The PDK used here is ASAP7 with modified .lib files: the timing, capacitance and power values were changed, while the .lef, .gds and wire RC files are unchanged. All results below are for the modified .lib, and differ from what the original PDK gives.

==> config.mk <==
export PLATFORM = asap7
export DESIGN_NAME = dma_rd_streamer_flat
export DESIGN_NICKNAME = d
export VERILOG_FILES = /design/src/rtl/dma_pkg.sv /design/src/rtl/dma_rd_streamer_if.sv /design/src/rtl/dma_burst_calc.sv /design/src/rtl/dma_rd_streamer.sv /design/src/flat_wrapper.sv
export SDC_FILE = /design/constraint.sdc
export NUM_CORES = 1
export LEC_CHECK = 0
export ABC_CLOCK_PERIOD_IN_PS = 2850
export BUFFER_PORTS_ARGS = -buffer_cell BUFx2_ASAP7_75t_R
export CORE_MARGIN = 1
export CORE_UTILIZATION = 39
export CORNER = WC
export CTS_CLUSTER_DIAMETER = 50
export DETAILED_ROUTE_END_ITERATION = 7
export HOLD_SLACK_MARGIN = 6.0
export PLACE_DENSITY = 0.72
export SLEW_MARGIN = 20
export SYNTH_ARGS = -nofsm -noshare
export SYNTH_HDL_FRONTEND = slang
export SYNTH_HIERARCHICAL = 1
export SYNTH_MINIMUM_KEEP_SIZE = 0
export SYNTH_SLANG_ARGS = --single-unit
export TNS_END_PERCENT = 1
export WC_NLDM_LIB_FILES = /design/modified/asap7sc7p5t_AO_RVT_SS_nldm_211120.lib /design/modified/asap7sc7p5t_INVBUF_RVT_SS_nldm_220122.lib /design/modified/asap7sc7p5t_OA_RVT_SS_nldm_211120.lib /design/modified/asap7sc7p5t_SIMPLE_RVT_SS_nldm_211120.lib /design/modified/asap7sc7p5t_SEQ_RVT_SS_nldm_220123.lib
==> constraint.sdc <==
# times in ps, capacitances in fF
create_clock -name clk -period 2850 [get_ports clk]
set_input_delay 142.5 -clock clk [delete_from_list [all_inputs] [get_ports clk]]
set_output_delay 142.5 -clock clk [all_outputs]
set_load 2 [all_outputs]
==> src/rtl/dma_pkg.sv <==
// Shared DMA types: descriptor, error report, read-request beat and
// read-streamer state encoding, plus the AXI size helper.
`timescale 1ns/1ps
package dma_pkg;

    localparam int DMA_ADDR_W      = 32;
    localparam int DMA_LEN_W       = 32;
    localparam int DMA_4K_BOUNDARY = 4096;

    typedef enum logic [1:0] {
        DMA_ERR_SRC_NONE = 2'd0,
        DMA_ERR_SRC_RD   = 2'd1,
        DMA_ERR_SRC_WR   = 2'd2
    } dma_err_src_t;

    typedef struct packed {
        logic [DMA_ADDR_W-1:0] src_addr;
        logic [DMA_ADDR_W-1:0] dst_addr;
        logic [DMA_LEN_W-1:0]  num_bytes;
    } s_dma_desc_t;

    typedef struct packed {
        logic                  valid;
        dma_err_src_t          src;
        logic [DMA_ADDR_W-1:0] addr;
    } s_dma_error_t;

    typedef struct packed {
        logic [DMA_ADDR_W-1:0] addr;
        logic [7:0]            len;
        logic [2:0]            size;
    } s_dma_rd_req_t;

    typedef enum logic [2:0] {
        RD_IDLE = 3'd0,
        RD_CALC = 3'd1,
        RD_REQ  = 3'd2,
        RD_FIN  = 3'd3,
        RD_WAIT = 3'd4
    } rd_state_t;

    // AXI AxSIZE encoding for a given number of bytes per beat.
    function automatic logic [2:0] axi_size(input int bpb);
        return 3'($clog2(bpb));
    endfunction

endpackage

==> src/rtl/dma_rd_streamer_if.sv <==
// Burst read-request channel between the read streamer and the AXI
// read-address front end.
`timescale 1ns/1ps
interface dma_rd_streamer_if #(
    parameter int ADDR_W = 32
);
    logic              rd_req_valid;
    logic              rd_req_ready;
    logic [ADDR_W-1:0] rd_req_addr;
    logic [7:0]        rd_req_len;
    logic [2:0]        rd_req_size;

    modport master (
        output rd_req_valid,
        output rd_req_addr,
        output rd_req_len,
        output rd_req_size,
        input  rd_req_ready
    );

    modport slave (
        input  rd_req_valid,
        input  rd_req_addr,
        input  rd_req_len,
        input  rd_req_size,
        output rd_req_ready
    );
endinterface

==> src/rtl/dma_burst_calc.sv <==
// Combinational burst sizing: the next burst is the smallest of the beats
// still owed, the burst cap, and the beats left before the next 4 KiB page.
// Address is assumed beat-aligned. Shared with the write streamer.
`timescale 1ns/1ps
module dma_burst_calc
    import dma_pkg::*;
#(
    parameter int BPB       = 8,
    parameter int MAX_BEATS = 16,
    parameter int CNT_W     = 32
) (
    input  logic [11:0]      addr_lo_i,
    input  logic [CNT_W-1:0] beats_rem_i,
    output logic [7:0]       len_o
);
    localparam int              OFF_W      = $clog2(BPB);
    localparam logic [12:0]     PAGE_BYTES = 13'(DMA_4K_BOUNDARY);
    localparam logic [CNT_W-1:0] CAP_BEATS = CNT_W'(MAX_BEATS);

    logic [12:0]      room_bytes_s;
    logic [12:0]      room_beats_s;
    logic [CNT_W-1:0] capped_s;
    logic [CNT_W-1:0] beats_s;

    // Minimum of remaining beats, burst cap and room in the current page.
    always_comb begin
        room_bytes_s = PAGE_BYTES - {1'b0, addr_lo_i};
        room_beats_s = room_bytes_s >> OFF_W;
        if (beats_rem_i < CAP_BEATS) begin
            capped_s = beats_rem_i;
        end else begin
            capped_s = CAP_BEATS;
        end
        if (CNT_W'(room_beats_s) < capped_s) begin
            beats_s = CNT_W'(room_beats_s);
        end else begin
            beats_s = capped_s;
        end
        len_o = 8'(beats_s - CNT_W'(1));
    end
endmodule

==> src/rtl/dma_rd_streamer.sv <==
// Read-side streamer: splits the active descriptor's source region into
// AXI INCR read bursts and reports done/error back to the DMA control FSM.
`timescale 1ns/1ps
module dma_rd_streamer
    import dma_pkg::*;
#(
    parameter int ADDR_W    = 32,
    parameter int DATA_W    = 64,
    parameter int MAX_BEATS = 16
) (
    input  logic              clk,
    input  logic              rstn,
    input  logic              dma_stream_rd_valid_i,
    input  s_dma_desc_t       dma_desc_i,
    output logic              dma_stream_rd_done_o,
    output s_dma_error_t      dma_stream_rd_err_o,
    dma_rd_streamer_if.master rd_req
);
    localparam int BPB   = DATA_W / 8;
    localparam int OFF_W = $clog2(BPB);
    localparam int CNT_W = DMA_LEN_W;
    localparam logic [2:0]            RD_SIZE    = axi_size(BPB);
    localparam logic [DMA_ADDR_W-1:0] ADDR_ALIGN = DMA_ADDR_W'(BPB - 1);
    localparam logic [CNT_W-1:0]      LEN_ALIGN  = CNT_W'(BPB - 1);

    rd_state_t         state_q;
    logic [ADDR_W-1:0] addr_q;
    logic [CNT_W-1:0]  beats_q;
    logic [7:0]        len_q;
    logic              req_valid_q;
    logic              done_q;
    s_dma_error_t      err_q;

    logic [7:0]        calc_len_s;
    logic [CNT_W-1:0]  burst_beats_s;
    logic [ADDR_W-1:0] addr_d;
    logic [CNT_W-1:0]  beats_d;
    logic              desc_zero_s;
    logic              desc_misaligned_s;
    s_dma_rd_req_t     req_s;
    logic              unused_desc_s;

    // Destination address belongs to the write side.
    assign unused_desc_s = ^dma_desc_i.dst_addr;

    dma_burst_calc #(
        .BPB       (BPB),
        .MAX_BEATS (MAX_BEATS),
        .CNT_W     (CNT_W)
    ) u_burst_calc (
        .addr_lo_i   (addr_q[11:0]),
        .beats_rem_i (beats_q),
        .len_o       (calc_len_s)
    );

    // Descriptor qualification and post-handshake address/beat bookkeeping.
    always_comb begin
        desc_zero_s       = (dma_desc_i.num_bytes == '0);
        desc_misaligned_s = ((dma_desc_i.src_addr & ADDR_ALIGN) != '0) ||
                            ((dma_desc_i.num_bytes & LEN_ALIGN) != '0);
        burst_beats_s     = CNT_W'(len_q) + CNT_W'(1);
        addr_d            = addr_q + (ADDR_W'(burst_beats_s) << OFF_W);
        beats_d           = beats_q - burst_beats_s;
    end

    // Burst-splitting FSM with registered request, done and error outputs.
    always_ff @(posedge clk or negedge rstn) begin
        if (!rstn) begin
            state_q     <= RD_IDLE;
            addr_q      <= '0;
            beats_q     <= '0;
            len_q       <= 8'd0;
            req_valid_q <= 1'b0;
            done_q      <= 1'b0;
            err_q       <= '0;
        end else begin
            case (state_q)
                RD_IDLE: begin
                    done_q      <= 1'b0;
                    err_q       <= '0;
                    req_valid_q <= 1'b0;
                    if (dma_stream_rd_valid_i) begin
                        addr_q  <= ADDR_W'(dma_desc_i.src_addr);
                        beats_q <= dma_desc_i.num_bytes >> OFF_W;
                        if (desc_zero_s) begin
                            state_q <= RD_FIN;
                            done_q  <= 1'b1;
                        end else if (desc_misaligned_s) begin
                            state_q     <= RD_FIN;
                            done_q      <= 1'b1;
                            err_q.valid <= 1'b1;
                            err_q.src   <= DMA_ERR_SRC_RD;
                            err_q.addr  <= dma_desc_i.src_addr;
                        end else begin
                            state_q <= RD_CALC;
                        end
                    end
                end
                RD_CALC: begin
                    if (dma_stream_rd_valid_i) begin
                        len_q       <= calc_len_s;
                        req_valid_q <= 1'b1;
                        state_q     <= RD_REQ;
                    end else begin
                        // Request withdrawn between bursts: wrap up cleanly.
                        done_q  <= 1'b1;
                        state_q <= RD_FIN;
                    end
                end
                RD_REQ: begin
                    if (rd_req.rd_req_ready) begin
                        req_valid_q <= 1'b0;
                        addr_q      <= addr_d;
                        beats_q     <= beats_d;
                        if ((beats_d == '0) || !dma_stream_rd_valid_i) begin
                            done_q  <= 1'b1;
                            state_q <= RD_FIN;
                        end else begin
                            state_q <= RD_CALC;
                        end
                    end
                end
                RD_FIN: begin
                    done_q  <= 1'b0;
                    err_q   <= '0;
                    state_q <= RD_WAIT;
                end
                RD_WAIT: begin
                    // Hold off until the control FSM withdraws its request.
                    if (!dma_stream_rd_valid_i) begin
                        state_q <= RD_IDLE;
                    end
                end
                default: begin
                    state_q     <= RD_IDLE;
                    req_valid_q <= 1'b0;
                    done_q      <= 1'b0;
                    err_q       <= '0;
                end
            endcase
        end
    end

    assign req_s.addr  = DMA_ADDR_W'(addr_q);
    assign req_s.len   = len_q;
    assign req_s.size  = RD_SIZE;

    assign rd_req.rd_req_valid  = req_valid_q;
    assign rd_req.rd_req_addr   = ADDR_W'(req_s.addr);
    assign rd_req.rd_req_len    = req_s.len;
    assign rd_req.rd_req_size   = req_s.size;
    assign dma_stream_rd_done_o = done_q;
    assign dma_stream_rd_err_o  = err_q;
endmodule

==> src/flat_wrapper.sv <==
// flat-port wrapper written by rule: the top's interface ports become plain ports
module dma_rd_streamer_flat import dma_pkg::*;
#(
    parameter int ADDR_W    = 32,
    parameter int DATA_W    = 64,
    parameter int MAX_BEATS = 16
)
  (clk, rstn, dma_stream_rd_valid_i, dma_desc_i, dma_stream_rd_done_o, dma_stream_rd_err_o, rd_req_rd_req_valid, rd_req_rd_req_addr, rd_req_rd_req_len, rd_req_rd_req_size, rd_req_rd_req_ready);
  dma_rd_streamer_if #(.ADDR_W(ADDR_W)) rd_req_i ();
  input  logic clk;
  input  logic rstn;
  input  logic dma_stream_rd_valid_i;
  input  s_dma_desc_t dma_desc_i;
  output logic dma_stream_rd_done_o;
  output s_dma_error_t dma_stream_rd_err_o;
  output wire logic [$bits(rd_req_i.rd_req_valid)-1:0] rd_req_rd_req_valid;
  output wire logic [$bits(rd_req_i.rd_req_addr)-1:0] rd_req_rd_req_addr;
  output wire logic [$bits(rd_req_i.rd_req_len)-1:0] rd_req_rd_req_len;
  output wire logic [$bits(rd_req_i.rd_req_size)-1:0] rd_req_rd_req_size;
  input wire logic [$bits(rd_req_i.rd_req_ready)-1:0] rd_req_rd_req_ready;
  assign rd_req_rd_req_valid = rd_req_i.rd_req_valid;
  assign rd_req_rd_req_addr = rd_req_i.rd_req_addr;
  assign rd_req_rd_req_len = rd_req_i.rd_req_len;
  assign rd_req_rd_req_size = rd_req_i.rd_req_size;
  assign rd_req_i.rd_req_ready = rd_req_rd_req_ready;
  dma_rd_streamer #(.ADDR_W(ADDR_W), .DATA_W(DATA_W), .MAX_BEATS(MAX_BEATS)) u_core (.clk(clk), .rstn(rstn), .dma_stream_rd_valid_i(dma_stream_rd_valid_i), .dma_desc_i(dma_desc_i), .dma_stream_rd_done_o(dma_stream_rd_done_o), .dma_stream_rd_err_o(dma_stream_rd_err_o), .rd_req(rd_req_i));
endmodule
==> asap7_excerpts/config.mk <==
# Excerpt of asap7/config.mk
# A value set with ?= is a default, which the design's own settings replace.
export DONT_USE_CELLS          = *x1p*_ASAP7* *xp*_ASAP7*
export DONT_USE_CELLS          += SDF* ICG*
export IO_PLACER_H             ?= M4
export IO_PLACER_V             ?= M5
export PLACE_DENSITY ?= 0.60
export MIN_ROUTING_LAYER       ?= M2
export MIN_CLK_ROUTING_LAYER   ?= M4
export MAX_ROUTING_LAYER       ?= M7
==> asap7_excerpts/tech.lef <==
# Excerpt of asap7/lef/asap7_tech_1x_201209.lef
LAYER M2
  TYPE ROUTING ;
  DIRECTION HORIZONTAL ;
  WIDTH 0.018 ;
  PITCH 0.045 0.036 ;
END M2
LAYER M3
  TYPE ROUTING ;
  DIRECTION VERTICAL ;
  PITCH 0.036 ;
  WIDTH 0.018 ;
END M3
LAYER M4
  TYPE ROUTING ;
  DIRECTION HORIZONTAL ;
  PITCH 0.048 ;
  WIDTH 0.024 ;
END M4
LAYER M5
  TYPE ROUTING ;
  DIRECTION VERTICAL ;
  PITCH 0.048 ;
  WIDTH 0.024 ;
END M5
LAYER M6
  TYPE ROUTING ;
  DIRECTION HORIZONTAL ;
  PITCH 0.064 ;
  WIDTH 0.032 ;
END M6
LAYER M7
  TYPE ROUTING ;
  DIRECTION VERTICAL ;
  PITCH 0.064 ;
  WIDTH 0.032 ;
  TYPE ROUTING ;
  DIRECTION VERTICAL ;
END M7
# Excerpt of asap7/lef/asap7sc7p5t_28_R_1x_220121a.lef
SITE asap7sc7p5t
  CLASS CORE ;
  SIZE 0.054 BY 0.270 ;
END asap7sc7p5t
==> asap7_excerpts/setRC.tcl <==
# Excerpt of asap7/setRC.tcl
# kohm/um and fF/um, for estimates until the routed wires are extracted.
set_layer_rc -layer M2 -resistance 4.62311E-02 -capacitance 1.84542E-01
set_layer_rc -layer M3 -resistance 3.63251E-02 -capacitance 1.53955E-01
set_layer_rc -layer M4 -resistance 2.03083E-02 -capacitance 1.89434E-01
set_layer_rc -layer M5 -resistance 1.93005E-02 -capacitance 1.71593E-01
set_layer_rc -layer M6 -resistance 1.18619E-02 -capacitance 1.76146E-01
set_layer_rc -layer M7 -resistance 1.25311E-02 -capacitance 1.47030E-01
set_wire_rc -signal -resistance 3.23151E-02 -capacitance 1.73323E-01
set_wire_rc -clock -resistance 5.13971E-02 -capacitance 1.44549E-01
==> asap7_excerpts/modified/cells.lib <==
/* modified .lib (not the original values) */
/* Excerpt of the modified library that the flow read. Cells: for some kinds of gate, the type with
   the most total area after synthesis of run 1. It also covers part of the worst setup path after
   layout of run 1. Delay tables are given for some arcs of that path, cut to the rows and columns
   near its slews and loads. Where several tables fit an arc's edges, the slowest sets its delay;
   tables that set no delay on this path are left out. The other tables are samples, cut to their
   first index points. All files have the units and conditions of the first. Everything else is left
   out. */
/* /design/modified/asap7sc7p5t_AO_RVT_SS_nldm_211120.lib (modified) */
library (asap7sc7p5t_AO_RVT_SS_nldm_211120) {
  delay_model : table_lookup;
  capacitive_load_unit (1,ff);
  leakage_power_unit : "1pW";
  time_unit : "1ps";
  voltage_unit : "1V";
  nom_voltage : 0.63;
  lu_table_template (delay_template_7x7_x1) {
    variable_1 : input_net_transition;
    variable_2 : total_output_net_capacitance;
  }
  power_lut_template (power_template_7x7_x1) {
    variable_1 : input_transition_time;
    variable_2 : total_output_net_capacitance;
  }
  cell (AO21x1_ASAP7_75t_R) {
    area : 0.08748;
    leakage_power () {
      value : 1739.17;
    }
    pin (Y) {
      direction : output;
      function : "(A1 * A2) + (B)";
      max_capacitance : 46.08;
      timing () {
        related_pin : "A2";
        timing_sense : positive_unate;
        timing_type : combinational;
        cell_fall (delay_template_7x7_x1) {
          index_1 ("20, 40");
          index_2 ("0.72, 1.44");
          values ( \
            "24.199, 27.5845", \
            "28.4546, 31.7952" \
          );
        }
      }
      internal_power () {
        related_pin : "B";
        when : "(!A1 * !A2)";
        rise_power (power_template_7x7_x1) {
          index_1 ("5, 10");
          index_2 ("0.72, 1.44, 2.88");
          values ( \
            "0.119723, 0.12365, 0.126652", \
            "0.116255, 0.120334, 0.123619" \
          );
        }
      }
    }
    pin (A1) {
      direction : input;
      capacitance : 0.720308;
      rise_capacitance : 0.720308;
      fall_capacitance : 0.709884;
    }
    pin (A2) {
      direction : input;
      capacitance : 0.739553;
      rise_capacitance : 0.73922;
      fall_capacitance : 0.739553;
    }
    pin (B) {
      direction : input;
      capacitance : 0.740797;
      rise_capacitance : 0.735477;
      fall_capacitance : 0.740797;
    }
  }
}
/* /design/modified/asap7sc7p5t_INVBUF_RVT_SS_nldm_220122.lib (modified) */
library (asap7sc7p5t_INVBUF_RVT_SS_nldm_211120) {
  lu_table_template (delay_template_7x7_x1) {
    variable_1 : input_net_transition;
    variable_2 : total_output_net_capacitance;
  }
  cell (BUFx2_ASAP7_75t_R) {
    area : 0.0729;
    leakage_power () {
      value : 2470.53;
    }
    pin (Y) {
      direction : output;
      function : "A";
      max_capacitance : 92.16;
      timing () {
        related_pin : "A";
        timing_sense : positive_unate;
        timing_type : combinational;
        cell_rise (delay_template_7x7_x1) {
          index_1 ("5, 10");
          index_2 ("1.44, 2.88");
          values ( \
            "25.3834, 30.893", \
            "27.3564, 32.8906" \
          );
        }
      }
    }
    pin (A) {
      direction : input;
      capacitance : 0.511565;
      rise_capacitance : 0.511565;
      fall_capacitance : 0.511439;
    }
  }
  cell (INVx1_ASAP7_75t_R) {
    area : 0.04374;
    leakage_power () {
      value : 1053.67;
    }
    pin (Y) {
      direction : output;
      function : "!A";
      max_capacitance : 46.08;
    }
    pin (A) {
      direction : input;
      capacitance : 0.578766;
      rise_capacitance : 0.578766;
      fall_capacitance : 0.578112;
    }
  }
  cell (INVx2_ASAP7_75t_R) {
    area : 0.05832;
    pin (Y) {
      direction : output;
      function : "!A";
      max_capacitance : 92.16;
      timing () {
        related_pin : "A";
        timing_sense : negative_unate;
        timing_type : combinational;
        cell_fall (delay_template_7x7_x1) {
          index_1 ("80, 160, 320");
          index_2 ("1.44, 2.88");
          values ( \
            "22.1439, 29.9817", \
            "29.7994, 40.5965", \
            "39.9015, 55.2082" \
          );
        }
      }
    }
    pin (A) {
      direction : input;
      capacitance : 1.10936;
      rise_capacitance : 1.10936;
      fall_capacitance : 1.10765;
    }
  }
}
/* /design/modified/asap7sc7p5t_OA_RVT_SS_nldm_211120.lib (modified) */
library (asap7sc7p5t_OA_RVT_SS_nldm_211120) {
  lu_table_template (delay_template_7x7_x1) {
    variable_1 : input_net_transition;
    variable_2 : total_output_net_capacitance;
  }
  cell (OA21x2_ASAP7_75t_R) {
    area : 0.10206;
    pin (Y) {
      direction : output;
      function : "(A1 * B) + (A2 * B)";
      max_capacitance : 92.16;
      timing () {
        related_pin : "B";
        timing_sense : positive_unate;
        timing_type : combinational;
        when : "(A1 * !A2)";
        cell_fall (delay_template_7x7_x1) {
          index_1 ("10, 20");
          index_2 ("1.44, 2.88");
          values ( \
            "18.9165, 22.1019", \
            "21.5701, 24.7587" \
          );
        }
      }
    }
    pin (A1) {
      direction : input;
      capacitance : 0.636126;
      rise_capacitance : 0.63033;
      fall_capacitance : 0.636126;
    }
    pin (A2) {
      direction : input;
      capacitance : 0.673226;
      rise_capacitance : 0.673226;
      fall_capacitance : 0.67226;
    }
    pin (B) {
      direction : input;
      capacitance : 0.659194;
      rise_capacitance : 0.659194;
      fall_capacitance : 0.651678;
    }
  }
  cell (OAI21x1_ASAP7_75t_R) {
    area : 0.11664;
    leakage_power () {
      value : 3150.2;
    }
    pin (Y) {
      direction : output;
      function : "(!A1 * !A2) + (!B)";
      max_capacitance : 46.08;
    }
    pin (A1) {
      direction : input;
      capacitance : 1.27502;
      rise_capacitance : 1.27502;
      fall_capacitance : 1.26292;
    }
    pin (A2) {
      direction : input;
      capacitance : 1.08422;
      rise_capacitance : 1.08422;
      fall_capacitance : 1.0819;
    }
    pin (B) {
      direction : input;
      capacitance : 1.44777;
      rise_capacitance : 1.44663;
      fall_capacitance : 1.44777;
    }
  }
}
/* /design/modified/asap7sc7p5t_SIMPLE_RVT_SS_nldm_211120.lib (modified) */
library (asap7sc7p5t_SIMPLE_RVT_SS_nldm_211120) {
  lu_table_template (delay_template_7x7_x1) {
    variable_1 : input_net_transition;
    variable_2 : total_output_net_capacitance;
  }
  power_lut_template (power_template_7x7_x1) {
    variable_1 : input_transition_time;
    variable_2 : total_output_net_capacitance;
  }
  cell (AND3x1_ASAP7_75t_R) {
    area : 0.08748;
    leakage_power () {
      value : 2985.44;
    }
    pin (Y) {
      direction : output;
      function : "(A * B * C)";
      max_capacitance : 46.08;
      timing () {
        related_pin : "A";
        timing_sense : positive_unate;
        timing_type : combinational;
        cell_rise (delay_template_7x7_x1) {
          index_1 ("5, 10, 20");
          index_2 ("0.72, 1.44, 2.88");
          values ( \
            "18.4469, 21.8027, 27.6244", \
            "19.1432, 22.4792, 28.3176", \
            "20.7393, 24.0851, 29.9194" \
          );
        }
      }
    }
    pin (A) {
      direction : input;
      capacitance : 0.614508;
      rise_capacitance : 0.612692;
      fall_capacitance : 0.614508;
    }
    pin (B) {
      direction : input;
      capacitance : 0.572469;
      rise_capacitance : 0.572469;
      fall_capacitance : 0.562222;
    }
    pin (C) {
      direction : input;
      capacitance : 0.571584;
      rise_capacitance : 0.571584;
      fall_capacitance : 0.559357;
    }
  }
  cell (FAx1_ASAP7_75t_R) {
    area : 0.20412;
    pin (CON) {
      direction : output;
      function : "(!A * !B) + (!A * !CI) + (!B * !CI)";
      max_capacitance : 46.08;
      timing () {
        related_pin : "CI";
        timing_sense : negative_unate;
        timing_type : combinational;
        when : "(!A * B)";
        cell_rise (delay_template_7x7_x1) {
          index_1 ("20, 40");
          index_2 ("1.44, 2.88");
          values ( \
            "44.8595, 65.0082", \
            "51.3437, 71.6971" \
          );
        }
      }
    }
    pin (SN) {
      direction : output;
      function : "(A * B * !CI) + (A * !B * CI) + (!A * B * CI) + (!A * !B * !CI)";
      max_capacitance : 46.08;
    }
    pin (A) {
      direction : input;
      capacitance : 1.63098;
      rise_capacitance : 1.63098;
      fall_capacitance : 1.62778;
    }
    pin (B) {
      direction : input;
      capacitance : 1.78458;
      rise_capacitance : 1.78359;
      fall_capacitance : 1.78458;
    }
    pin (CI) {
      direction : input;
      capacitance : 1.35422;
      rise_capacitance : 1.34975;
      fall_capacitance : 1.35422;
    }
  }
  cell (MAJx2_ASAP7_75t_R) {
    area : 0.13122;
    leakage_power () {
      value : 4466.48;
    }
    pin (Y) {
      direction : output;
      function : "(A * B) + (A * C) + (B * C)";
      max_capacitance : 92.16;
    }
    pin (A) {
      direction : input;
      capacitance : 0.539204;
      rise_capacitance : 0.538926;
      fall_capacitance : 0.539204;
    }
    pin (B) {
      direction : input;
      capacitance : 1.01484;
      rise_capacitance : 1.0067;
      fall_capacitance : 1.01484;
    }
    pin (C) {
      direction : input;
      capacitance : 0.856142;
      rise_capacitance : 0.856142;
      fall_capacitance : 0.854487;
    }
  }
  cell (NAND2x1_ASAP7_75t_R) {
    area : 0.08748;
    leakage_power () {
      value : 1305.47;
    }
    pin (Y) {
      direction : output;
      function : "(!A) + (!B)";
      max_capacitance : 46.08;
      timing () {
        related_pin : "A";
        timing_sense : negative_unate;
        timing_type : combinational;
        cell_rise (delay_template_7x7_x1) {
          index_1 ("5, 10, 20");
          index_2 ("0.72, 1.44, 2.88");
          values ( \
            "12.3789, 16.3041, 23.989", \
            "13.7386, 17.6975, 25.4143", \
            "16.6642, 20.5991, 28.3162" \
          );
        }
      }
    }
    pin (A) {
      direction : input;
      capacitance : 0.91565;
      rise_capacitance : 0.91565;
      fall_capacitance : 0.883496;
    }
    pin (B) {
      direction : input;
      capacitance : 0.9152;
      rise_capacitance : 0.915108;
      fall_capacitance : 0.9152;
    }
  }
  cell (NOR2x1_ASAP7_75t_R) {
    area : 0.08748;
    leakage_power () {
      value : 1447.21;
    }
    pin (Y) {
      direction : output;
      function : "(!A * !B)";
      max_capacitance : 46.08;
      timing () {
        related_pin : "A";
        timing_sense : negative_unate;
        timing_type : combinational;
        cell_rise (delay_template_7x7_x1) {
          index_1 ("5, 10, 20");
          index_2 ("0.72, 1.44");
          values ( \
            "14.2236, 18.9667", \
            "15.8883, 20.6666", \
            "18.7702, 23.5842" \
          );
        }
      }
    }
    pin (A) {
      direction : input;
      capacitance : 0.911999;
      rise_capacitance : 0.885699;
      fall_capacitance : 0.911999;
    }
    pin (B) {
      direction : input;
      capacitance : 0.926984;
      rise_capacitance : 0.926984;
      fall_capacitance : 0.925313;
    }
  }
  cell (OR3x1_ASAP7_75t_R) {
    area : 0.08748;
    leakage_power () {
      value : 2271.29;
    }
    pin (Y) {
      direction : output;
      function : "(A) + (B) + (C)";
      max_capacitance : 46.08;
    }
    pin (A) {
      direction : input;
      capacitance : 0.768851;
      rise_capacitance : 0.768851;
      fall_capacitance : 0.767815;
    }
    pin (B) {
      direction : input;
      capacitance : 0.715264;
      rise_capacitance : 0.706033;
      fall_capacitance : 0.715264;
    }
    pin (C) {
      direction : input;
      capacitance : 0.715994;
      rise_capacitance : 0.703486;
      fall_capacitance : 0.715994;
    }
  }
  cell (OR5x1_ASAP7_75t_R) {
    area : 0.11664;
    pin (Y) {
      direction : output;
      function : "(A) + (B) + (C) + (D) + (E)";
      max_capacitance : 46.08;
      timing () {
        related_pin : "E";
        timing_sense : positive_unate;
        timing_type : combinational;
        cell_fall (delay_template_7x7_x1) {
          index_1 ("20, 40, 80, 160");
          index_2 ("1.44, 2.88, 5.76, 11.52");
          values ( \
            "82.4106, 93.8103, 112.243, 143.78", \
            "85.5518, 96.9817, 115.392, 146.946", \
            "90.804, 102.187, 120.631, 152.225", \
            "97.428, 109.22, 128.109, 159.986" \
          );
        }
      }
    }
    pin (A) {
      direction : input;
      capacitance : 0.676281;
      rise_capacitance : 0.676281;
      fall_capacitance : 0.673366;
    }
    pin (B) {
      direction : input;
      capacitance : 0.608635;
      rise_capacitance : 0.599904;
      fall_capacitance : 0.608635;
    }
    pin (C) {
      direction : input;
      capacitance : 0.606472;
      rise_capacitance : 0.595106;
      fall_capacitance : 0.606472;
    }
    pin (D) {
      direction : input;
      capacitance : 0.608264;
      rise_capacitance : 0.594877;
      fall_capacitance : 0.608264;
    }
    pin (E) {
      direction : input;
      capacitance : 0.660338;
      rise_capacitance : 0.645567;
      fall_capacitance : 0.660338;
    }
  }
  cell (TIEHIx1_ASAP7_75t_R) {
    area : 0.04374;
    leakage_power () {
      value : 1.80563;
    }
    pin (H) {
      direction : output;
      function : "1";
    }
  }
  cell (XNOR2x2_ASAP7_75t_R) {
    area : 0.16038;
    leakage_power () {
      value : 3837.55;
    }
    pin (Y) {
      direction : output;
      function : "(A * B) + (!A * !B)";
      max_capacitance : 92.16;
      timing () {
        related_pin : "A";
        timing_sense : negative_unate;
        timing_type : combinational;
        when : "!B";
        cell_fall (delay_template_7x7_x1) {
          index_1 ("160, 320");
          index_2 ("2.88, 5.76, 11.52");
          values ( \
            "59.8997, 65.9397, 76.254", \
            "72.6528, 78.7103, 89.0745" \
          );
        }
      }
      internal_power () {
        related_pin : "B";
        when : "!A";
        rise_power (power_template_7x7_x1) {
          index_1 ("5, 10");
          index_2 ("1.44, 2.88, 5.76");
          values ( \
            "0.493405, 0.500444, 0.507259", \
            "0.48889, 0.495781, 0.502622" \
          );
        }
      }
    }
    pin (A) {
      direction : input;
      capacitance : 1.1548;
      rise_capacitance : 1.15376;
      fall_capacitance : 1.1548;
    }
    pin (B) {
      direction : input;
      capacitance : 1.09925;
      rise_capacitance : 1.09925;
      fall_capacitance : 0.990269;
    }
  }
}
/* /design/modified/asap7sc7p5t_SEQ_RVT_SS_nldm_220123.lib (modified) */
library (asap7sc7p5t_SEQ_RVT_SS_nldm_220123) {
  lu_table_template (delay_template_7x7) {
    variable_1 : input_net_transition;
    variable_2 : total_output_net_capacitance;
  }
  power_lut_template (passive_power_template_7x1) {
    variable_1 : input_transition_time;
  }
  cell (DFFASRHQNx1_ASAP7_75t_R) {
    area : 0.37908;
    leakage_power () {
      value : 4124.52;
    }
    pin (QN) {
      direction : output;
      function : "IQN";
      max_capacitance : 46.08;
      timing () {
        related_pin : "CLK";
        timing_sense : non_unate;
        timing_type : rising_edge;
        cell_rise (delay_template_7x7) {
          index_1 ("40, 80");
          index_2 ("11.52, 23.04");
          values ( \
            "182.649, 262.189", \
            "194.303, 273.827" \
          );
        }
      }
    }
    pin (CLK) {
      direction : input;
      capacitance : 0.425302;
      rise_capacitance : 0.425302;
      fall_capacitance : 0.424728;
      internal_power () {
        when : "(!D * !RESETN * !SETN * !QN)";
        rise_power (passive_power_template_7x1) {
          index_1 ("5, 10");
          values ( \
            "0.322647, 0.320258" \
          );
        }
      }
    }
    pin (D) {
      direction : input;
      capacitance : 0.517255;
      rise_capacitance : 0.517255;
      fall_capacitance : 0.511259;
    }
    pin (RESETN) {
      direction : input;
      capacitance : 0.689944;
      rise_capacitance : 0.689944;
      fall_capacitance : 0.687045;
    }
    pin (SETN) {
      direction : input;
      capacitance : 1.00588;
      rise_capacitance : 1.00588;
      fall_capacitance : 1.00538;
    }
    ff (IQN,IQNN) {
      clear : "!SETN";
      clocked_on : "CLK";
      next_state : "!D";
      preset : "!RESETN";
    }
  }
}
# results with the modified .lib
## Cells and area after synthesis of run 1, for the excerpt's cell types

Cells by type:

| cell | count | area (um^2) |
|---|---|---|
| DFFASRHQNx1 | 110 | 41.699 |
| XNOR2x2 | 54 | 8.661 |
| AO21x1 | 79 | 6.911 |
| BUFx2 | 85 | 6.196 |
| INVx1 | 141 | 6.167 |
| OAI21x1 | 37 | 4.316 |
| OR3x1 | 41 | 3.587 |
| OA21x2 | 33 | 3.368 |
| NAND2x1 | 34 | 2.974 |
| AND3x1 | 28 | 2.449 |
| MAJx2 | 18 | 2.362 |
| NOR2x1 | 18 | 1.575 |
| OR5x1 | 10 | 1.166 |
| FAx1 | 4 | 0.816 |
| INVx2 | 1 | 0.058 |
| TIEHIx1 | 1 | 0.044 |
| other types (24) | 218 | 26.011 |
| total | 912 | 118.360 |

## Slew, load and delay along the final worst setup path of run 1

With extracted wires. A load is pins plus wire; the timer also models wire resistance, so a delay can differ from the table's value at that load.

- Kind: flip-flop to flip-flop
- Clock arrival at the launching flip-flop: 107.2 ps

Arc by arc:

| cell | arc | edge in and out | wire delay to the input (ps) | input transition (ps) | load capacitance (fF) | cell delay (ps) | output arrival (ps) |
|---|---|---|---|---|---|---|---|
| DFFASRHQNx1 | CLK to QN | rise to rise | 0.0 | 55.9 | 11.99 | 189.4 | 296.6 |
| XNOR2x2 | A to Y | rise to fall | 2.1 | 207.0 | 3.14 | 64.0 | 362.7 |
| FAx1 | B to CON | fall to rise | 0.4 | 21.0 | 0.62 | 37.0 | 400.2 |
| INVx1 | A to Y | rise to fall | 0.0 | 66.9 | 2.52 | 35.8 | 436.0 |
| MAJx2 | B to Y | fall to fall | 0.1 | 39.6 | 1.05 | 56.0 | 492.1 |
| MAJx2 | C to Y | fall to fall | 0.1 | 20.6 | 2.10 | 52.0 | 544.3 |
| MAJx2 | C to Y | fall to fall | 0.1 | 26.4 | 1.00 | 49.2 | 593.6 |
| MAJx2 | C to Y | fall to fall | 0.1 | 20.3 | 2.20 | 52.3 | 646.0 |
| MAJx2 | C to Y | fall to fall | 0.3 | 27.2 | 0.92 | 49.1 | 695.5 |
| MAJx2 | C to Y | fall to fall | 0.1 | 19.7 | 1.72 | 50.2 | 745.7 |
| FAx1 | CI to CON | fall to rise | 0.2 | 23.2 | 2.86 | 65.6 | 811.6 |
| INVx2 | A to Y | rise to fall | 0.4 | 124.8 | 1.62 | 27.6 | 839.5 |
| OR3x1 | C to Y | fall to fall | 0.2 | 31.6 | 3.92 | 69.5 | 909.2 |
| OR3x1 | C to Y | fall to fall | 0.8 | 54.0 | 4.20 | 74.8 | 984.8 |
| OR3x1 | C to Y | fall to fall | 0.9 | 58.1 | 5.24 | 81.3 | 1067.1 |
| OR5x1 | E to Y | fall to fall | 0.8 | 68.3 | 4.34 | 109.7 | 1177.6 |
| OR3x1 | C to Y | fall to fall | 0.6 | 68.7 | 4.76 | 80.3 | 1258.6 |
| OR5x1 | E to Y | fall to fall | 0.6 | 63.5 | 4.56 | 110.5 | 1369.6 |
| OR4x1 | D to Y | fall to fall | 0.5 | 71.4 | 2.89 | 85.1 | 1455.2 |
| OR3x1 | C to Y | fall to fall | 0.5 | 47.8 | 0.84 | 53.0 | 1508.8 |
| AO21x1 | A2 to Y | fall to fall | 0.1 | 23.1 | 0.71 | 24.8 | 1533.6 |
| OA21x2 | B to Y | fall to fall | 0.1 | 11.3 | 0.60 | 17.4 | 1551.1 |

- Arrival time: 1551.1 ps
- Data required time: 2957.0 ps
- Slack: 1405.8 ps

# results with the modified .lib
==> qor.yml, run 1 <==
status: "completed"
hpwl_mm: 2.09
synth_cell_types: 40
num_vias: 9272
switching_power_w: 0.000149
drtAntennaViolNets: 0
synth_seq_cells: 110
r2r.worst_path.cells: 21
wirelength_mm: 2.81
cts_tree: "done"
final_util_pct: 45.4
yosysSeqAreaShare_pct: 35.2
maxCapViolCount: 0
worstSetupEndpointType: "register"
die_h_um: 19.4
seq_area_um2: 41.7
fill_cells: 1527
yosys_warnings: 34
path_clk_slew_ps: 61
multi_input_area_um2: 63.7
gp_routability_congestion: 0.571
pwr-share-seq_pct: 30.9
p_leak_nw: 1720
wl_per_cell_um: 2.27
timing.fmax_mhz: 692
ioPinCount: 180
first_pass_iters: 4
m4_length_um: 325
synthArstFlopShare_pct: 100
syn2layout_area_growth_pct: 15.1
grt_pass1_wl_mm: 4.35
worstPathRequired_ps: 2957
setup_violations: 0
min-delay-path-class: "primary input to asynchronous set/reset pin"
cp_max_fo: 12
grtUsageTotal_pct: 8.86
critical_path.startpoint_type: "register"
synthFlopType: "DFFASRHQNx1"
grt_setup_unrepaired: "no"
wl_m2_mm: 1.09
postCtsSetupBuffers: 0
avgSynthCellArea_um2: 0.130
yosysTopAreaCell: "DFFASRHQNx1"
synthCells: 912
combPwrFrac_pct: 62.5
syn-cell-area_um2: 118
cts_root_buf: "BUFx4"
initial_core_util_pct: 39.4
diodes: 0
routed-wl-m3_mm: 1.34
clk_path_buf_depth: 2
netSwitchingFraction_pct: 39.4
finalCriticalPeriod_ps: 1444
crit_type: "register to register"
gr-total-overflow: 0
drive_gt1_share_pct: 32.2
numCtsBuffers: 9
cts_resized: 0
netlist.area_leader.share_pct: 35.2
slew_violations: 0
cts_hold_buffers: 0
arrival_ps: 1551
relSlewSlack_pct: 29.7
drt_iter0_drc: 257
clock_sinks: 110
synth.area.top_cells: "DFFASRHQNx1 (35%), XNOR2x2 (7.3%), AO21x1 (5.8%)"
grt_pass1_vias: 8226
die_w_um: 19.4
core_um2: 300
num_rows: 64
hold_viol: 0
clk_latency_ps: 110
irDropWorstVdd_mv: 0.774
setup_tns_ps: 0
grt_max_degree: 71
route.detailed.drc: 0
power.density_mw_per_mm2: 2770
cts_max_level: 3
portBuffers: 143
p_int_w: 0.000227
nets: 1208
clock_skew_ps: 11.2
dieArea_um2: 377
via_per_inst: 7.50
fin_crit_sh_pct: 50.7
tightest_slew_ps: 225
p_clk_share_pct: 6.6
## cells in the mapped netlist, types with 19 or more instances
cell type	n
NAND2x1	34
AND3x1	28
AND2x2	26
OA21x2	33
OA211x2	22
AO21x1	79
OR4x1	19
OR3x1	41
OAI21x1	37
INVx1	141
AOI22x1	26
DFFASRHQNx1	110
XNOR2x2	54
AO32x1	40
BUFx2	85
## path summary, 6_finish.rpt
check	startpoint	to	slack, ps
worst max-delay path	u_core/rd_req.rd_req_len[0]	u_core/rd_req.rd_req_addr[31]	1406
worst min-delay path	rstn	u_core/dma_stream_rd_err_o[19]	21
worst max register to register	u_core/rd_req.rd_req_len[0]	u_core/rd_req.rd_req_addr[31]	1406
worst min register to register	u_core/beats_q[30]	u_core/beats_q[30]	90
max in group asynchronous	rstn	u_core/rd_req.rd_req_len[5]	2610
min in group clk	dma_desc_i[89]	u_core/dma_stream_rd_err_o[25]	46
## worst max-delay path: stages, from the launching register on
cell and delay, ps:
DFFASRHQNx1 189, XNOR2x2 64, FAx1 37, INVx1 36, MAJx2 56, MAJx2 52
MAJx2 49, MAJx2 52, MAJx2 49, MAJx2 50, FAx1 66, INVx2 28
OR3x1 70, OR3x1 75, OR3x1 81, OR5x1 110, OR3x1 80, OR5x1 110
OR4x1 85, OR3x1 53, AO21x1 25, OA21x2 17
## per-layer routing
metal	part of all wire [%]	global-route usage [%]
M2	39	21.5
M3	48	16.9
M4	12	3.58
M5	1.7	1.28
M6	0	0
M7	0	0
## sequential cells by signal, summed over array words and instances (netlist names)
register / cells
u_core/rd_req.rd_req_valid: 1
u_core/rd_req.rd_req_len: 8
u_core/rd_req.rd_req_addr: 32
u_core/dma_stream_rd_err_o: 33
u_core/dma_stream_rd_done_o: 1
u_core/beats_q: 32
u_core/state_q: 3
## power by group through the flow
stage                     Sequential (W)  Clock (W)  Combinational (W)
after global routing            0.000118  0.0000261           0.000245
after CTS                       0.000116  0.0000250           0.000232
after floorplan                 0.000102          0           0.000221
final                           0.000117  0.0000248           0.000236
after detailed placement        0.000118          0           0.000231
after global placement          0.000118          0           0.000230
## cells in the final DEF, fill, tap and decap left out, types with 4 or more instances in the layout
master       count
AO22x1           8
FAx1             4
OA211x2         22
AND3x1          28
AND2x2          26
BUFx16f          4
AOI22x1         26
OA21x2          33
OAI21x1         37
BUFx4           10
OR3x1           41
AO21x1          78
MAJx2           18
OA22x2           7
AO32x1          40
XOR2x2           8
OR4x1           19
NAND2x1         34
BUFx2          146
OR2x2            8
INVx1          141
DFFASRHQNx1    110
AOI21x1         14
AND5x1           6
OR5x1           10
AND4x1          15
XNOR2x2         54
TIEHIx1        112
NOR2x1          18
## metrics by stage
step	std cells	worst slack (ps)	power (W)	area (µm²)	hold slack [ps]
final	1237	1406	0.000377	136	21.1
after global routing	1237	1376	0.000389	136	12.5
after CTS	1231	1409	0.000373	135	43.4
after detailed placement	1215	1419	0.000349	132	91.2
after global placement	1215	1428	0.000347	132	89.0
after floorplan	1024	1517	0.000323	123	85.7
## cells by family after synthesis
logic type	count (synthesis)	synth area share (%)
buf+inv	230	10.9
fa+ha+maj	22	2.69
simple gates	212	16.8
compound gates	274	25.9
other cells	2	0.0739
flops	110	35.2
xor+xnor	62	8.40
## layout make-up
type	count	area share, %
Timing Repair Buffer	157	9.36
Multi-Input combinational cell	570	46.8
Inverter	142	4.57
Tap cell	128	2.74
Sequential cell	110	30.6
Clock buffer	10	0.824
Tie cell	114	3.66
Clock inverter	6	1.48
No activity file was read; power rests on OpenSTA's default activity.
==> run 2, diff against run 1 <==
Settings changed: ABC_AREA set to 1, ABC_CLOCK_PERIOD_IN_PS 2850 to 1350.
Clock period 2850 ps to 1350 ps, I/O delays scaled along.
# results with the modified .lib
==> qor.yml, run 2 <==
status: "completed"
synth-simple-area-share_pct: 21.6  # +4.8 points
path_clk_slew_ps: 51  # -9 ps
clock_skew_ps: 8.92  # -2.29 ps
p_leak_nw: 1970  # +14%
fill_cells: 1580  # +3.5%
setup_tns_ps: 0  # unchanged
yosys_warnings: 34  # unchanged
place_ws_ps: 419  # -1001 ps
hold_viol: 0  # unchanged
min_from: "dma_desc_i[12]"
tightest_slew_ps: 288  # +62.8 ps
layout_setup_ws_ps: 404  # -1002 ps
core_um2: 301  # +0.31%
timing.fmax_mhz: 1060  # +53%
synth_seq_cells: 110  # unchanged
rr_endpoint: "u_core/rd_req.rd_req_addr[30]"
multi_input_area_um2: 64.9  # +1.8%
final_cell_mix: "BUFx2 (222), INVx1 (175), TIEHIx1 (112), DFFASRHQNx1 (110), AO21x1 (100)"
gr-total-overflow: 0  # unchanged
synthArstFlopShare_pct: 100  # unchanged
crit_type: "register to register"
mostFrequentLayoutCell: "BUFx2"
relSlewSlack_pct: 10.1  # -20 points
diodes: 0  # unchanged
grt_max_degree: 74  # +4.2%
synth_xor_area_share_pct: 7.04  # -1.4 points
die_h_um: 19.5  # +0.25%
cp_slowest_stage_delay_ps: 165  # -25 ps
worstPathRequired_ps: 1427  # -1530 ps
yosysMostFrequentCell: "INVx1"
synth_fa_ha_area_share_pct: 1.02  # -1.7 points
critical_path.startpoint_type: "register"
synthCells: 958  # +5.0%
critical_path.slowest_cell: "DFFASRHQNx1"
cts_max_level: 3  # unchanged
synth_cell_types: 42  # +5.0%
syn-cell-area_um2: 119  # +0.56%
die_w_um: 19.5  # +0.25%
irDropWorstVdd_mv: 1.67  # +120%
nets: 1359  # +13%
drtAntennaViolNets: 0  # unchanged
finalCriticalPeriod_ps: 946  # -498 ps
portBuffers: 143  # unchanged
maxCapViolCount: 0  # unchanged
syn2layout_area_growth_pct: 20.1
numCtsBuffers: 9  # unchanged
power.density_mw_per_mm2: 5570  # +100%
grt_pass1_wl_mm: 4.33  # -0.44%
clk_latency_ps: 106  # -4 ps
num_rows: 64  # unchanged
regToRegSetupSlack_ps: 404  # -1002 ps
cp_top_family: "simple AND/OR/NAND/NOR gates"
grt_pass1_vias: 8571  # +4.2%
route.detailed.drc: 0  # unchanged
avgSynthCellArea_um2: 0.124  # -4.3%
synthFlopType: "DFFASRHQNx1"
drt_iter0_drc: 246  # -4.3%
synth_comb_area_leader: "compound AO/OA/AOI/OAI gates"
num_vias: 9448  # +1.9%
initial_core_util_pct: 39.5  # +0.096 points
worst_hold_path.endpoint: "u_core/beats_q[9]"
cts_root_buf: "BUFx4"
fin_crit_sh_pct: 70.1  # +19 points
postCtsSetupBuffers: 0  # unchanged
clock_sinks: 110  # unchanged
yosysSeqAreaShare_pct: 35.0  # -0.19 points
path_buf_inv: 1  # -1
arrival_ps: 1023  # -528 ps
gp_routability_congestion: 0.574  # +0.39%
slew_violations: 0  # unchanged
via_per_inst: 6.81  # -9.1%
largest_reg_flops: 33  # unchanged
wirelength_mm: 2.77  # -1.3%
yosys-top-cells-count: "INVx1 (177), DFFASRHQNx1 (110), AO21x1 (100)"
cpMostUsedCell: "AND3x1"
min_path_cells: 5
synth-compound-area-share_pct: 24.8  # -1.1 points
clk_path_buf_depth: 2  # unchanged
r2r.worst_path.cells: 23  # +9.5%
yosysTopAreaCell: "DFFASRHQNx1"
seq_area_um2: 41.7  # unchanged
ioPinCount: 180  # unchanged
r2r_start: "u_core/rd_req.rd_req_len[0]"
grtUsageTotal_pct: 8.77  # -0.093 points
crit_chain: "XOR2x2, INVx2, FAx1, MAJx2, MAJx2, AND2x2, OR3x1, OA21x2, AND2x2, OAI22x1, FAx1, AND3x1, AND3x1, AND3x1, AND3x1, AND3x1, AND2x2, AND4x1, AND3x1, AND3x1, XOR2x2, NAND2x1, AO22x1"
worstSetupEndpointType: "register"
synth.area.top_cells: "DFFASRHQNx1 (35%), AO21x1 (7.4%), INVx1 (6.5%)"
min-delay-path-class: "primary input to register"
cp_max_fo: 7  # -5
drive_gt1_share_pct: 34.2  # +2.0 points
cts_resized: 0  # unchanged
wl_per_cell_um: 2.00  # -12%
final_area_um2: 143  # +4.9%
first_pass_iters: 3  # -1
grt_setup_unrepaired: "no"
cts_tree: "done"
netlist.area_leader.share_pct: 35.0  # -0.19 points
dpl_cell_area_um2: 135  # +2.4%
setup_violations: 0  # unchanged
dieArea_um2: 379  # +0.51%
hpwl_mm: 2.08  # -0.17%
[run 2: where the power goes]
| group | total, W | internal (W) | switching [W] |
|---|---|---|---|
| combinational | 0.000535 | 0.000270 | 0.000263 |
| clock | 0.0000413 | 0.0000160 | 0.0000253 |
| sequential | 0.000219 | 0.000185 | 0.0000342 |
| total | 0.000796 | 0.000471 | 0.000323 |
[run 2: repair_timing]
action / in CTS / in global routing
endpoints found under the setup margin: 0 / 0
hold buffers: 56 / 16
endpoints found under the hold margin: 140 / 24
[run 2: cell type report]
type | instances | share of cell area [%]
Tie cell | 114 | 3.49
Timing Repair Buffer | 228 | 12.5
Tap cell | 128 | 2.61
Sequential cell | 110 | 29.2
Multi-Input combinational cell | 606 | 45.4
Clock buffer | 12 | 0.796
Inverter | 186 | 5.83
Clock inverter | 3 | 0.184
[run 2: worst max-delay path by stage]
stage | slack [ps] | startpoint | endpoint | cells past startpoint
after global routing | 382 | u_core/rd_req.rd_req_len[0] | u_core/rd_req.rd_req_addr[30] | 23
final | 404 | u_core/rd_req.rd_req_len[0] | u_core/rd_req.rd_req_addr[30] | 23
after global placement | 424 | u_core/rd_req.rd_req_len[0] | u_core/rd_req.rd_req_addr[30] | 23
after floorplan | 493 | u_core/rd_req.rd_req_len[1] | u_core/rd_req.rd_req_addr[30] | 23
after CTS | 410 | u_core/rd_req.rd_req_len[0] | u_core/rd_req.rd_req_addr[30] | 23
after detailed placement | 419 | u_core/rd_req.rd_req_len[0] | u_core/rd_req.rd_req_addr[30] | 23
[run 2: worst reg2reg max path: stages, from the launching register on]
cell and delay, ps:
DFFASRHQNx1 165, XOR2x2 58, INVx2 20, FAx1 52
MAJx2 53, MAJx2 39, AND2x2 22, OR3x1 24
OA21x2 25, AND2x2 20, OAI22x1 14, FAx1 60
AND3x1 38, AND3x1 29, AND3x1 28, AND3x1 31
AND3x1 31, AND2x2 24, AND4x1 38, AND3x1 37
AND3x1 40, XOR2x2 33, NAND2x1 11, AO22x1 29
[run 2: cells by family after synthesis]
family                     count (synthesis)
DFF                                      110
adders and majority gates                  7
buffers and inverters                    240
other                                      2
xor gates and xnor gates                  51
AOI/OAI and AO/OA                        276
and+or+nand+nor                          272
[run 2: metrics by stage]
stage	hold WS [ps]	util [%]	power (W)	std cells
4_1_cts	6.54	46.5	0.000786	1365
3_5_place_dp	86.5	44.7	0.000745	1294
5_1_grt	6.08	47.4	0.000822	1387
6_report	10.4	47.4	0.000796	1387
2_1_floorplan	37.3	-	0.000679	1070
3_3_place_gp	86.0	44.7	0.000740	1294
[run 2: routing by layer]
| metal | wire (µm) | track usage [%] | vias to the layer above |
|---|---|---|---|
| M2 | 1090 | 20.6 | 5200 |
| M5 | 74 | 1.84 | 0 |
| M6 | 0 | 0 | 0 |
| M7 | 0 | 0 | - |
| M1 | - | - | 3607 |
| M3 | 1320 | 17.4 | 548 |
| M4 | 282 | 2.97 | 93 |
==> run 3, diff against run 2 <==
Settings changed: ABC_CLOCK_PERIOD_IN_PS 1350 to 880.
Clock period 1350 ps to 880 ps, I/O delays scaled along.
# results with the modified .lib
==> qor.yml, run 3 (synthesis gave the netlist of run 2 again) <==
status: "completed"
busiest_layer: "M2"
route.detailed.drc: 0  # unchanged
worstPathRequired_ps: 960  # -467 ps
p_clk_share_pct: 6.0  # +0.8 points
cp_max_fo: 5  # -2
pwr-share-seq_pct: 26.9  # -0.6 points
grt_pass1_vias: 9219  # +7.6%
core_um2: 301  # unchanged
die_w_um: 19.5  # unchanged
setup_violations: 0  # unchanged
mostFrequentLayoutCell: "BUFx2"
ioPinCount: 180  # unchanged
grt_pass1_wl_mm: 4.52  # +4.4%
clk_path_buf_depth: 2  # unchanged
holdWs_ps: 13.0  # +2.62 ps
crit_type: "register to register"
hpwl_mm: 2.11  # +1.3%
drtAntennaViolNets: 0  # unchanged
use_m3_pct: 18.7  # +1.3 points
diodes: 0  # unchanged
numCtsBuffers: 9  # unchanged
hold_viol: 0  # unchanged
grt_max_degree: 68  # -8.1%
power.density_mw_per_mm2: 8420  # +51%
num_vias: 9707  # +2.7%
worstSetupEndpointType: "register"
portBuffers: 143  # unchanged
combPwrFrac_pct: 67.1  # -0.2 points
gr-total-overflow: 0  # unchanged
min-delay-path-class: "primary input to register"
gr-usage-m4_pct: 2.85  # -0.12 points
critical_path.startpoint_type: "register"
syn2layout_area_growth_pct: 24.1
clock_sinks: 110  # unchanged
wl_per_cell_um: 1.97  # -1.3%
grt.m2_usage_pct: 20.5  # -0.099 points
place_ws_ps: 3.26  # -415 ps
tightest_slew_ps: 255  # -33.1 ps
finalCriticalPeriod_ps: 857  # -88.6 ps
initial_core_util_pct: 39.5  # unchanged
drive_gt1_share_pct: 37.6  # +3.5 points
path_clk_slew_ps: 54  # +3 ps
slew_violations: 0  # unchanged
layout_setup_ws_ps: 22.9  # -381 ps
switching_power_w: 0.000506  # +57%
irDropWorstVdd_mv: 2.39  # +43%
netSwitchingFraction_pct: 40.7  # +0.094 points
maxCapViolCount: 0  # unchanged
arrival_ps: 937  # -86 ps
cts_tree: "done"
relSlewSlack_pct: 20.4  # +10 points
clock_skew_ps: 9.57  # +0.650 ps
gp_routability_congestion: 0.600  # +4.6%
grtUsageTotal_pct: 9.08  # +0.31 points
num_rows: 64  # unchanged
p_int_w: 0.000736  # +56%
final_cell_mix: "BUFx2 (283), INVx1 (175), TIEHIx1 (112), DFFASRHQNx1 (110), AO21x1 (100)"
cts_max_level: 3  # unchanged
cts_root_buf: "BUFx4"
clk_latency_ps: 108  # +2 ps
dieArea_um2: 379  # unchanged
fin_crit_sh_pct: 97.4  # +27 points
first_pass_iters: 4  # +1
p_leak_nw: 2070  # +4.8%
wirelength_mm: 2.86  # +3.3%
largest_reg_flops: 33  # unchanged
fill_cells: 1570  # -0.63%
drt_iter0_drc: 177  # -28%
nets: 1422  # +4.6%
via_per_inst: 6.69  # -1.8%
die_h_um: 19.5  # unchanged
timing.fmax_mhz: 1170  # +10%
-- run 3: cell types whose count changed in the layout (fill, tap and decap cells not counted), sizes merged --
cell and delta:
CKINVDC +3, BUF +61
-- run 3: power by group through the flow --
stage | logic (W) | registers, W | clock network (W)
after floorplan | 0.000717 | 0.000324 | 0
after global placement | 0.000801 | 0.000339 | 0
after detailed placement | 0.000807 | 0.000340 | 0
after CTS | 0.000823 | 0.000334 | 0.0000754
after global routing | 0.000868 | 0.000339 | 0.0000788
final | 0.000835 | 0.000335 | 0.0000748
-- run 3: worst paths after layout --
check	slack, ps	end	from	cells after the start
worst max register to register	23	u_core/rd_req.rd_req_addr[30]	u_core/rd_req.rd_req_len[0]	23
worst min register to register	85	u_core/rd_req.rd_req_addr[23]	u_core/rd_req.rd_req_addr[23]	1
max in group asynchronous	779	u_core/beats_q[16]	rstn	4
worst max-delay path	23	u_core/rd_req.rd_req_addr[30]	u_core/rd_req.rd_req_len[0]	23
min in group asynchronous	15	u_core/dma_stream_rd_err_o[7]	rstn	4
worst min-delay path	13	u_core/beats_q[2]	dma_desc_i[5]	5
-- run 3: layer usage --
metal  wire length (µm)  share of wire, %
M2                 1070                38
M3                 1400                49
M4                  309                11
M5                   75               2.6
M6                    0                 0
M7                    0                 0
-- run 3: area by class of cell --
| cell class | instances | area (µm²) | share of cell area [%] |
|---|---|---|---|
| well taps | 128 | 3.73 | 2.53 |
| repair buffers | 291 | 21.7 | 14.7 |
| clock buffers | 10 | 1.09 | 0.740 |
| clock inverters | 6 | 1.27 | 0.859 |
| multi-input cells | 606 | 64.9 | 44.0 |
| inverters | 186 | 8.33 | 5.64 |
| tie cells | 114 | 4.99 | 3.38 |
| flip-flops and latches | 110 | 41.7 | 28.2 |
-- run 3: what timing repair did --
item                       in CTS  in global routing
setup endpoints to repair       1                  1
setup buffers                   1                  4
pin swaps                       0                  4
hold endpoints to repair      165                 12
hold buffers                  117                 11
-- run 3: stage by stage --
step	power [W]	TNS, ps	cell area, µm²	util [%]	cells
2_1_floorplan	0.00104	0	124	-	1070
3_3_place_gp	0.00114	0	135	44.8	1300
3_5_place_dp	0.00115	0	135	44.8	1300
4_1_cts	0.00123	0	146	48.5	1434
5_1_grt	0.00129	-0.405	148	49.0	1451
6_report	0.00124	0	148	49.0	1451
-- run 3: worst max-delay path, cell delays in order (launching register included) --
cell and delay [ps]:
DFFASRHQNx1 116, BUFx3 48, NAND2x1 19, FAx1 47, MAJx2 54, MAJx2 40
AND2x2 22, OR3x1 23, OA21x2 25, AND2x2 21, OAI22x1 15, FAx1 56
AND3x2 36, AND3x1 27, AND3x1 27, AND3x1 31, AND3x1 30, AND2x2 23
AND4x2 36, AND3x2 32, AND3x2 33, XOR2x2 29, NAND2x1 11, AO22x1 28
